$ cat src/rtl/gpio_uart_pkg.sv
// Shared definitions for the GPIO-fed UART transmitter.
//   uart_state_e         : transmit FSM states
//   UART_FRAME_BITS      : start + 8 data + stop
//   DEFAULT_CLKS_PER_BIT : 50 MHz system clock at 115200 baud
//   frame_cycles()       : clk cycles from one frame start to the next when
//                          frames are sent back to back (one IDLE cycle between)
package gpio_uart_pkg;

  typedef enum logic [1:0] {
    IDLE  = 2'd0,
    START = 2'd1,
    DATA  = 2'd2,
    STOP  = 2'd3
  } uart_state_e;

  localparam int UART_FRAME_BITS      = 10;
  localparam int DEFAULT_CLKS_PER_BIT = 434;

  function automatic int frame_cycles(input int clks_per_bit);
    return UART_FRAME_BITS * clks_per_bit + 1;
  endfunction

endpackage

$ cat src/rtl/gpio_uart_tx_if.sv
// Write/status bus between the GPIO controller and the UART transmitter.
//   wr_en      : one-cycle write strobe            (master -> slave)
//   wr_data    : byte to transmit                  (master -> slave)
//   clr_ovf    : clears the sticky overflow flag   (master -> slave)
//   full       : FIFO holds FIFO_DEPTH entries     (slave -> master)
//   empty      : FIFO holds no entries             (slave -> master)
//   fifo_count : FIFO occupancy                    (slave -> master)
//   overflow   : sticky, a write was dropped       (slave -> master)
interface gpio_uart_tx_if #(
  parameter int DATA_WIDTH = 8,
  parameter int FIFO_DEPTH = 8
);
  localparam int CNT_W = $clog2(FIFO_DEPTH) + 1;

  logic                  wr_en;
  logic [DATA_WIDTH-1:0] wr_data;
  logic                  clr_ovf;
  logic                  full;
  logic                  empty;
  logic [CNT_W-1:0]      fifo_count;
  logic                  overflow;

  modport master (
    output wr_en, wr_data, clr_ovf,
    input  full, empty, fifo_count, overflow
  );

  modport slave (
    input  wr_en, wr_data, clr_ovf,
    output full, empty, fifo_count, overflow
  );
endinterface

$ cat src/rtl/gpio_uart_tx_sync_fifo.sv
// Single-clock FIFO with registered full/empty/count flags.
//   clk, reset : clock and synchronous active-high reset
//   push       : write request; ignored while full
//   pop        : read request; ignored while empty
//   wr_data    : data written on an accepted push
//   rd_data    : head entry (combinational read of the read pointer)
//   full/empty : registered occupancy flags after this cycle's push/pop
//   count      : registered occupancy
// DEPTH must be a power of two so the pointers wrap naturally.
module sync_fifo #(
  parameter int DATA_WIDTH = 8,
  parameter int DEPTH      = 8
) (
  input  logic                        clk,
  input  logic                        reset,
  input  logic                        push,
  input  logic                        pop,
  input  logic [DATA_WIDTH-1:0]       wr_data,
  output logic [DATA_WIDTH-1:0]       rd_data,
  output logic                        full,
  output logic                        empty,
  output logic [$clog2(DEPTH):0]      count
);
  localparam int PTR_W = $clog2(DEPTH);
  localparam int CNT_W = PTR_W + 1;

  logic [DATA_WIDTH-1:0] mem [DEPTH];
  logic [PTR_W-1:0]      wr_ptr;
  logic [PTR_W-1:0]      rd_ptr;
  logic                  do_push;
  logic                  do_pop;
  logic [CNT_W-1:0]      count_d;

  // full is the registered flag from before this cycle, so a push while full
  // is refused even if a pop frees a slot in the same cycle.
  assign do_push = push & ~full;
  assign do_pop  = pop & ~empty;
  assign count_d = count + CNT_W'(do_push) - CNT_W'(do_pop);
  assign rd_data = mem[rd_ptr];

  // NOTE: the storage array has no reset; entries are only read after being
  // written, and a resettable array would cost a flop-level clear per bit.
  always_ff @(posedge clk) begin
    if (do_push) mem[wr_ptr] <= wr_data;
  end

  always_ff @(posedge clk) begin
    if (reset) begin
      wr_ptr <= '0;
      rd_ptr <= '0;
      count  <= '0;
      full   <= 1'b0;
      empty  <= 1'b1;
    end else begin
      if (do_push) wr_ptr <= wr_ptr + 1'b1;
      if (do_pop)  rd_ptr <= rd_ptr + 1'b1;
      count <= count_d;
      full  <= (count_d == CNT_W'(DEPTH));
      empty <= (count_d == '0);
    end
  end
endmodule

$ cat src/rtl/gpio_uart_tx.sv
// UART 8N1 transmitter fed by the GPIO write strobe through a small FIFO, so
// CPU stores never wait on the serial line.
//   clk, reset : clock and synchronous active-high reset
//   bus        : gpio_uart_tx_if.slave (wr_en, wr_data, clr_ovf in;
//                full, empty, fifo_count, overflow out)
//   tx         : registered serial output, idles high
//   busy       : registered, high while a frame is in START, DATA or STOP
module gpio_uart_tx
  import gpio_uart_pkg::*;
#(
  parameter int DATA_WIDTH   = 8,
  parameter int FIFO_DEPTH   = 8,
  parameter int CLKS_PER_BIT = DEFAULT_CLKS_PER_BIT
) (
  input  logic           clk,
  input  logic           reset,
  gpio_uart_tx_if.slave  bus,
  output logic           tx,
  output logic           busy
);
  localparam int BAUD_W = $clog2(CLKS_PER_BIT);
  localparam int BIT_W  = $clog2(DATA_WIDTH);
  localparam logic [BAUD_W-1:0] BAUD_LAST = BAUD_W'(CLKS_PER_BIT - 1);
  localparam logic [BIT_W-1:0]  BIT_LAST  = BIT_W'(DATA_WIDTH - 1);

  uart_state_e           state_q, state_d;
  logic [BAUD_W-1:0]     baud_q, baud_d;
  logic [BIT_W-1:0]      bit_idx_q, bit_idx_d;
  logic [DATA_WIDTH-1:0] shift_q, shift_d;
  logic [DATA_WIDTH-1:0] head;
  logic                  pop;
  logic                  tx_d;
  logic                  bit_done;

  sync_fifo #(
    .DATA_WIDTH (DATA_WIDTH),
    .DEPTH      (FIFO_DEPTH)
  ) u_fifo (
    .clk     (clk),
    .reset   (reset),
    .push    (bus.wr_en),
    .pop     (pop),
    .wr_data (bus.wr_data),
    .rd_data (head),
    .full    (bus.full),
    .empty   (bus.empty),
    .count   (bus.fifo_count)
  );

  assign bit_done = (baud_q == BAUD_LAST);

  // NOTE: every signal written here gets a default first, so no path through
  // the case statement can leave one unassigned and infer a latch.
  always_comb begin
    state_d   = state_q;
    baud_d    = baud_q;
    bit_idx_d = bit_idx_q;
    shift_d   = shift_q;
    pop       = 1'b0;

    unique case (state_q)
      IDLE: begin
        baud_d = '0;
        if (!bus.empty) begin
          pop       = 1'b1;
          shift_d   = head;
          bit_idx_d = '0;
          state_d   = START;
        end
      end
      START: begin
        if (bit_done) begin
          baud_d    = '0;
          bit_idx_d = '0;
          state_d   = DATA;
        end else begin
          baud_d = baud_q + 1'b1;
        end
      end
      DATA: begin
        if (bit_done) begin
          baud_d  = '0;
          shift_d = shift_q >> 1;
          if (bit_idx_q == BIT_LAST) state_d = STOP;
          else                       bit_idx_d = bit_idx_q + 1'b1;
        end else begin
          baud_d = baud_q + 1'b1;
        end
      end
      STOP: begin
        if (bit_done) begin
          baud_d  = '0;
          state_d = IDLE;
        end else begin
          baud_d = baud_q + 1'b1;
        end
      end
      default: state_d = IDLE;
    endcase

    // tx is registered, so it is decoded from the state being entered.
    unique case (state_d)
      START:   tx_d = 1'b0;
      DATA:    tx_d = shift_d[0];
      default: tx_d = 1'b1;
    endcase
  end

  // NOTE: sequential state uses non-blocking assignments so every register
  // samples the pre-edge values regardless of statement order.
  always_ff @(posedge clk) begin
    if (reset) begin
      state_q      <= IDLE;
      baud_q       <= '0;
      bit_idx_q    <= '0;
      shift_q      <= '0;
      tx           <= 1'b1;
      busy         <= 1'b0;
      bus.overflow <= 1'b0;
    end else begin
      state_q   <= state_d;
      baud_q    <= baud_d;
      bit_idx_q <= bit_idx_d;
      shift_q   <= shift_d;
      tx        <= tx_d;
      busy      <= (state_d != IDLE);
      // A new drop takes priority over a same-cycle clear.
      if (bus.wr_en && bus.full) bus.overflow <= 1'b1;
      else if (bus.clr_ovf)      bus.overflow <= 1'b0;
    end
  end
endmodule

$ cat src/flat_wrapper.sv
// flat-port wrapper written by rule: the top's interface ports become plain ports
module gpio_uart_tx_flat import gpio_uart_pkg::*;
#(
  parameter int DATA_WIDTH   = 8,
  parameter int FIFO_DEPTH   = 8,
  parameter int CLKS_PER_BIT = DEFAULT_CLKS_PER_BIT
)
  (clk, reset, tx, busy, bus_wr_en, bus_wr_data, bus_clr_ovf, bus_full, bus_empty, bus_fifo_count, bus_overflow);
  gpio_uart_tx_if #(.DATA_WIDTH(DATA_WIDTH), .FIFO_DEPTH(FIFO_DEPTH)) bus_i ();
  input  logic clk;
  input  logic reset;
  output logic tx;
  output logic busy;
  input wire logic [$bits(bus_i.wr_en)-1:0] bus_wr_en;
  input wire logic [$bits(bus_i.wr_data)-1:0] bus_wr_data;
  input wire logic [$bits(bus_i.clr_ovf)-1:0] bus_clr_ovf;
  output wire logic [$bits(bus_i.full)-1:0] bus_full;
  output wire logic [$bits(bus_i.empty)-1:0] bus_empty;
  output wire logic [$bits(bus_i.fifo_count)-1:0] bus_fifo_count;
  output wire logic [$bits(bus_i.overflow)-1:0] bus_overflow;
  assign bus_i.wr_en = bus_wr_en;
  assign bus_i.wr_data = bus_wr_data;
  assign bus_i.clr_ovf = bus_clr_ovf;
  assign bus_full = bus_i.full;
  assign bus_empty = bus_i.empty;
  assign bus_fifo_count = bus_i.fifo_count;
  assign bus_overflow = bus_i.overflow;
  gpio_uart_tx #(.DATA_WIDTH(DATA_WIDTH), .FIFO_DEPTH(FIFO_DEPTH), .CLKS_PER_BIT(CLKS_PER_BIT)) u_core (.clk(clk), .reset(reset), .bus(bus_i), .tx(tx), .busy(busy));
endmodule
$ cat config.mk
export PLATFORM = asap7
export DESIGN_NAME = gpio_uart_tx_flat
export DESIGN_NICKNAME = d
export VERILOG_FILES = /design/src/rtl/gpio_uart_pkg.sv /design/src/rtl/gpio_uart_tx_if.sv /design/src/rtl/gpio_uart_tx_sync_fifo.sv /design/src/rtl/gpio_uart_tx.sv /design/src/flat_wrapper.sv
export SDC_FILE = /design/constraint.sdc
export NUM_CORES = 1
export LEC_CHECK = 0
export ABC_CLOCK_PERIOD_IN_PS = 440
export BUFFER_PORTS_ARGS = -buffer_cell BUFx2_ASAP7_75t_R
export CELL_PAD_IN_SITES_DETAIL_PLACEMENT = 1
export CELL_PAD_IN_SITES_GLOBAL_PLACEMENT = 2
export CORE_ASPECT_RATIO = 0.9
export CORE_UTILIZATION = 37
export CORNER = WC
export DETAILED_ROUTE_END_ITERATION = 12
export PLACE_DENSITY_LB_ADDON = 0.12
export SLEW_MARGIN = 20
export SYNTH_ARGS = -nofsm -noshare
export SYNTH_HDL_FRONTEND = slang
export SYNTH_SLANG_ARGS = --single-unit
$ cat constraint.sdc
# times in ps, capacitances in fF
create_clock -name clk -period 440 [get_ports clk]
set_input_delay 88 -clock clk [delete_from_list [all_inputs] [get_ports clk]]
set_output_delay 88 -clock clk [all_outputs]
set_load 5 [all_outputs]
==> results of run 1 <==
stage by stage:
step / setup TNS, ps / util
finish: -6.44 / 0.418
global route: -41.5 / 0.418
CTS: -18.3 / 0.418
detailed placement: -65.3 / 0.405
global placement: -42.9 / 0.405
floorplan: -125 / -
where the power goes:
part / internal [W] / switching [W] / leakage, nW
Sequential: 0.000322 / 0.0000416 / 313
Combinational: 0.000164 / 0.000132 / 569
Clock: 0.0000798 / 0.0000727 / 44.8
synthesized netlist by cell type (3+ instances only):
master    count  share of area
DFFHQNx1    104           0.43
NAND2x1      71          0.089
NOR2x1       57          0.071
AO21x1       56          0.070
INVx1        49          0.031
OA21x2       41          0.060
OA211x2      29          0.048
BUFx2        25          0.026
AND3x1       22          0.028
AND2x2       17          0.021
OR3x1        14          0.018
OAI21x1       8          0.013
OR2x2         8          0.010
AOI21x1       6          0.010
BUFx3         6         0.0075
OR4x1         6         0.0088
XNOR2x2       6          0.014
AND4x1        4         0.0058
AND5x1        3         0.0050
XOR2x2        3         0.0069
critical path, cell delays in order (launching register included):
cell	delay, ps
DFFHQNx1	89
AND3x2	38
XOR2x2	53
NOR2x1	22
FAx1	43
XNOR2x2	65
XNOR2x2	45
AND3x1	41
INVx1	17
NOR2x1	15
cell type report:
class                           count  area share
Sequential cell                   104       0.396
Clock inverter                      1     0.00152
Multi-Input combinational cell    359       0.454
Clock buffer                       14      0.0291
Inverter                           49      0.0280
Timing Repair Buffer               52      0.0548
Tap cell                           94      0.0358
kinds of logic after synthesis:
logic type / after synthesis / synth area share
and+or+nand+nor: 204 / 0.261
AOI/OAI and AO/OA: 144 / 0.210
xor gates and xnor gates: 10 / 0.0232
adders and majority gates: 1 / 0.00292
buffers and inverters: 82 / 0.0677
DFF: 104 / 0.434
registers in the layout (all words and copies together), names as in the netlist, named ones only:
signal and cells:
u_core.bit_idx_q 3, u_core.bus.overflow 1, u_core.u_fifo.wr_ptr 3, u_core.u_fifo.empty 1, u_core.u_fifo.mem 64, u_core.u_fifo.count 4
u_core.state_q 2, u_core.u_fifo.full 1, u_core.baud_q 9, u_core.busy 1, u_core.u_fifo.rd_ptr 3, u_core.shift_q 8
u_core.tx 1
worst min path at each step:
stage / to / start / slack, ps
final: u_core.u_fifo.mem[4][6] / bus_wr_data[6] / 31
after global routing: u_core.u_fifo.mem[4][6] / bus_wr_data[6] / 24
after CTS: u_core.u_fifo.mem[4][6] / bus_wr_data[6] / 29
after detailed placement: u_core.u_fifo.mem[3][1] / u_core.u_fifo.mem[3][1] / 97
after global placement: u_core.u_fifo.mem[3][7] / u_core.u_fifo.mem[3][7] / 97
after floorplan: u_core.u_fifo.mem[5][0] / u_core.u_fifo.mem[5][0] / 94
what timing repair did:
action / in CTS / in global routing
resized for setup: 1 / 1
setup buffers: 1 / 0
hold endpoints to repair: 0 / 0
endpoints found under the setup margin: 2 / 2
pin swaps: 2 / 2
layer usage:
layer	track usage	wire, microns
M7	0	0
M2	0.156	580
M6	0	0
M3	0.137	642
M5	0.0128	18
M4	0.0228	61
==> results.toml, run 1 <==
[outcome]
status = "finished with violations"
violations = "negative setup slack"

[route]
first_pass_iters = 4
drt-initial-drc-count = 92
via_per_inst = 6.40
num_vias = 4304
drc = 0
antenna_left = 0
drt_wl_total_microns = 1300
wire_per_inst_microns = 1.94

[die]
die_y_microns = 15.0
start_util = 0.382
coreArea_sq_um = 183
dieArea_sq_um = 248
die_w_microns = 16.5
rows = 47
pin_count = 21

[flow_run]
maxCapViolCount = 0

[synth]
synthCells = 545
synth_cell_types = 30
avgSynthCellArea_sq_um = 0.128
synthFlopType = "DFFHQNx1"
synth_seq_cells = 104
synth_warnings = 1
synth_seq_area_share = 0.434
mappedNetlistNets = 558
async_flop_share = 0
synth_area_sq_um = 69.8

[clocking]
cts_max_level = 3
clk_latency_ps = 99
cts.sinks = 104
clockBufferDepth = 2
cts_tree = "done"
cts_root_buf = "BUFx4"
cts_hold_repair.buffers = 0
clkTransAtPathRegs_ps = 47
cts_buffers = 9

[placed_design]
gp_congestion = 0.576
dp_slack_ps = -33.0
hpwl_microns = 895
portBuffers = 20
place_inst = 657
placed_area_sq_um = 74.1

[worst_hold_path]
hold_class = "in -> reg"
whs_path_depth = 2

[final_layout]
final_cell_mix = "DFFHQNx1, NAND2x1, NOR2x1"
fin_nets = 588
postLayoutCellArea_sq_um = 76.6
area_growth_pct = 9.65
multi_input_area_sq_um = 34.8
seqCellArea_sq_um = 30.3
nFillCells = 1107
stdcell_count = 673
drive_gt1_frac = 0.304
n_antenna_cell = 0
layout_commonest_cell = "DFFHQNx1"

[sta]
worst_slack_ps = -3.67
hold_ws_ps = 31.1
worst_slew_pin_slew_ps = 138
min_period_ps = 444
max_clock_freq_ghz = 2.25
setup_viol = 2
final.setup_skew_ps = 7.05
rsz0062_at_grt = "yes"
hold_viol = 0
maxSlewViolCount = 0
maxSlewHeadroom = 0.567
timing.final.crit_share = 1.01

[critical_path]
cp.required_ps = 522
reg2reg_from = "u_core.u_fifo.empty"
cp.arrival_ps = 526
crit_end = "u_core.u_fifo.full"
cp_max_fo = 3
crit_path_end_kind = "register"
reg2reg_depth = 9
timing.rr.end = "u_core.u_fifo.full"
start_kind = "register"
path_class = "reg -> reg"
r2r_slack_ps = -4
cp-startpoint = "u_core.u_fifo.empty"

[global_route]
overflow = 0
grt_pass1_vias = 4360
grt_pass1_wl_microns = 2130
grt_max_degree = 24
grt_usage = 0.0678

[power_and_ir_drop]
power.total_w = 0.000812
power_density_nw_per_um2 = 10600
p_leak_nw = 927
irDropWorstVdd_uv = 2770
No activity file was read; power rests on OpenSTA's default activity.
==> run 2: changes to the inputs <==
--- a/config.mk
+++ b/config.mk
@@ -5,6 +5,7 @@
 export SDC_FILE = /design/constraint.sdc
 export NUM_CORES = 1
 export LEC_CHECK = 0
+export ABC_AREA = 1
 export ABC_CLOCK_PERIOD_IN_PS = 440
 export BUFFER_PORTS_ARGS = -buffer_cell BUFx2_ASAP7_75t_R
 export CELL_PAD_IN_SITES_DETAIL_PLACEMENT = 1
==> run 2 against run 1 <==
Effect of this change:
- the run now ends clean
- cell area is 6.3% higher
- combinational power is 30% higher
- global-route usage hardly changed
- critical path depth stayed put
- setup slack better by 34 ps
- sequential share of layout area is 2.4 points lower
- utilization is 0.58 points lower
- sequential cell count stayed put
- area after synthesis is 6.6% higher
- critical endpoint is now u_core.u_fifo.count[1]
==> results.toml, run 2 <==
[outcome]
status = "complete, no violations"

[global_route]
grt_max_degree = 33
grt_pass1_vias = 4620
m2_usage = 0.158
grt_use_m4 = 0.0187
use_m3 = 0.137
overflow = 0
grt_pass1_wl_microns = 2270
grt.busiest_layer = "M2"
grt_usage = 0.0678

[critical_path]
start_kind = "register"
crit_family = "simple AND/OR/NAND/NOR gates"
crit_top_cell = "NOR2x1"
cp.required_ps = 523
cp_max_fo = 3
r2r_slack_ps = 30
cp.arrival_ps = 493
path_cells = "AND2x4 > NAND2x2 > NOR2x2 > NOR2x1 > NOR2x1 > FAx1 > BUFx3 > BUFx2 > NOR2x1"
path_buf_inv = 2
crit_path_end_kind = "register"
slowest_stage = "DFFHQNx1"
slowest_delay_ps = 98
path_class = "reg -> reg"

[sta]
min_period_ps = 410
max_clock_freq_ghz = 2.44
timing.final.crit_share = 0.931
worst_slack_ps = 30.4
hold_viol = 0
final.setup_skew_ps = 8.87
maxSlewHeadroom = 0.489
tns_ps = 0
rsz0062_at_grt = "no"
maxSlewViolCount = 0
setup_viol = 0
worst_slew_pin_slew_ps = 163

[clocking]
clockBufferDepth = 2
clk_latency_ps = 101
cts_root_buf = "BUFx4"
cts_buffers = 9
cts_hold_repair.buffers = 0
cts_max_level = 3
clkTransAtPathRegs_ps = 48
cts.repair.resized = 0
cts_tree = "done"
cts.sinks = 104

[power_and_ir_drop]
irDropWorstVdd_uv = 3170
power.total_w = 0.000928
p_leak_nw = 953
power_density_nw_per_um2 = 11400

[route]
antenna_left = 0
drt-initial-drc-count = 37
drc = 0
via_per_inst = 6.40
drt_wl_total_microns = 1400
wire_per_inst_microns = 1.95
first_pass_iters = 3
num_vias = 4616

[placed_design]
dp_slack_ps = -25.5
placed_area_sq_um = 78.3
gp_congestion = 0.538
hpwl_microns = 981
place_inst = 700
portBuffers = 20

[synth]
synthCells = 591
mappedNetlistNets = 604
yosysTopAreaCell = "DFFHQNx1"
synth_area_sq_um = 74.4
synth_seq_cells = 104
synth_common_cells = "DFFHQNx1, AO21x1, NOR2x1"
avgSynthCellArea_sq_um = 0.126
synth_cell_types = 32
synthFlopType = "DFFHQNx1"
synth_top_cell_area_share = 0.407
synth_area_leaders = "DFFHQNx1, AO21x1, NOR2x1"
yosysMostFrequentCell = "DFFHQNx1"
synth_seq_area_share = 0.407
async_flop_share = 0
synth_warnings = 1

[final_layout]
seqCellArea_sq_um = 30.3
fin_nets = 631
postLayoutCellArea_sq_um = 81.4
regMostFlops = "u_core.u_fifo.mem"
layout_commonest_cell = "DFFHQNx1"
drive_gt1_frac = 0.254
stdcell_count = 721
nFillCells = 1233
n_antenna_cell = 0
area_growth_pct = 9.30
multi_input_area_sq_um = 38.0
top_regs = "u_core.u_fifo.mem (64), u_core.baud_q (9), u_core.shift_q (8)"
final_cell_mix = "DFFHQNx1, AO21x1, NOR2x1"
largest_register_ffs = 64

[flow_run]
maxCapViolCount = 0

[die]
dieArea_sq_um = 262
pin_count = 21
rows = 49
die_w_microns = 17.0
coreArea_sq_um = 197
die_y_microns = 15.5
start_util = 0.378

[worst_hold_path]
hold_class = "in -> reg"
[run 2: logic make-up (layout without fill, tap and decap cells)]
family / after synthesis / after routing / synth area share
adder cells (fa/ha/maj): 1 / 1 / 0.00274
AND/OR/NAND/NOR: 199 / 199 / 0.257
AO/OA/AOI/OAI: 176 / 176 / 0.240
flip-flops: 104 / 104 / 0.407
buffers and inverters: 106 / 138 / 0.0828
XOR/XNOR: 5 / 5 / 0.0108
[run 2: cell type report]
| type | count | area share |
|---|---|---|
| clock buffers | 12 | 0.0229 |
| clock inverters | 4 | 0.0102 |
| inverters | 74 | 0.0430 |
| multi-input cells | 381 | 0.467 |
| flip-flops and latches | 104 | 0.373 |
| well taps | 98 | 0.0351 |
| repair buffers | 48 | 0.0489 |
[run 2: worst register-to-register path, stage delays in order (launching register included)]
cell,delay [ps]
DFFHQNx1,98
AND2x4,44
NAND2x2,20
NOR2x2,23
NOR2x1,26
NOR2x1,25
FAx1,70
BUFx3,41
BUFx2,30
NOR2x1,16
[run 2: power breakdown]
part / internal, W / switching, W / total, W / leakage (nW)
Sequential: 0.000347 / 0.0000444 / 0.000391 / 305
Combinational: 0.000192 / 0.000193 / 0.000385 / 604
Clock: 0.0000719 / 0.0000803 / 0.000152 / 43.5
[run 2: worst paths after layout]
path,startpoint,to,depth (start not counted)
worst max-delay path,u_core.state_q[1],u_core.u_fifo.count[1],9
worst min-delay path,reset,u_core.bit_idx_q[0],2
worst max register to register,u_core.state_q[1],u_core.u_fifo.count[1],9
worst min register to register,u_core.u_fifo.mem[6][2],u_core.u_fifo.mem[6][2],2
[run 2: per-layer routing]
metal | vias up | wire length, microns
M1 | 1952 | -
M2 | 2569 | 650
M6 | 0 | 0
M4 | 18 | 45
M5 | 0 | 22
M7 | - | 0
M3 | 77 | 685
[run 2: repair_timing]
item / 4_1_cts / 5_1_grt
pin swaps: 1 / 1
endpoints found under the setup margin: 1 / 7
setup buffers: 2 / 3
[run 2: stage by stage]
step	util	hold slack, ps
final	0.413	9.86
after global routing	0.413	5.49
after CTS	0.411	6.80
after detailed placement	0.397	97.1
after global placement	0.397	96.7
after floorplan	-	94.6
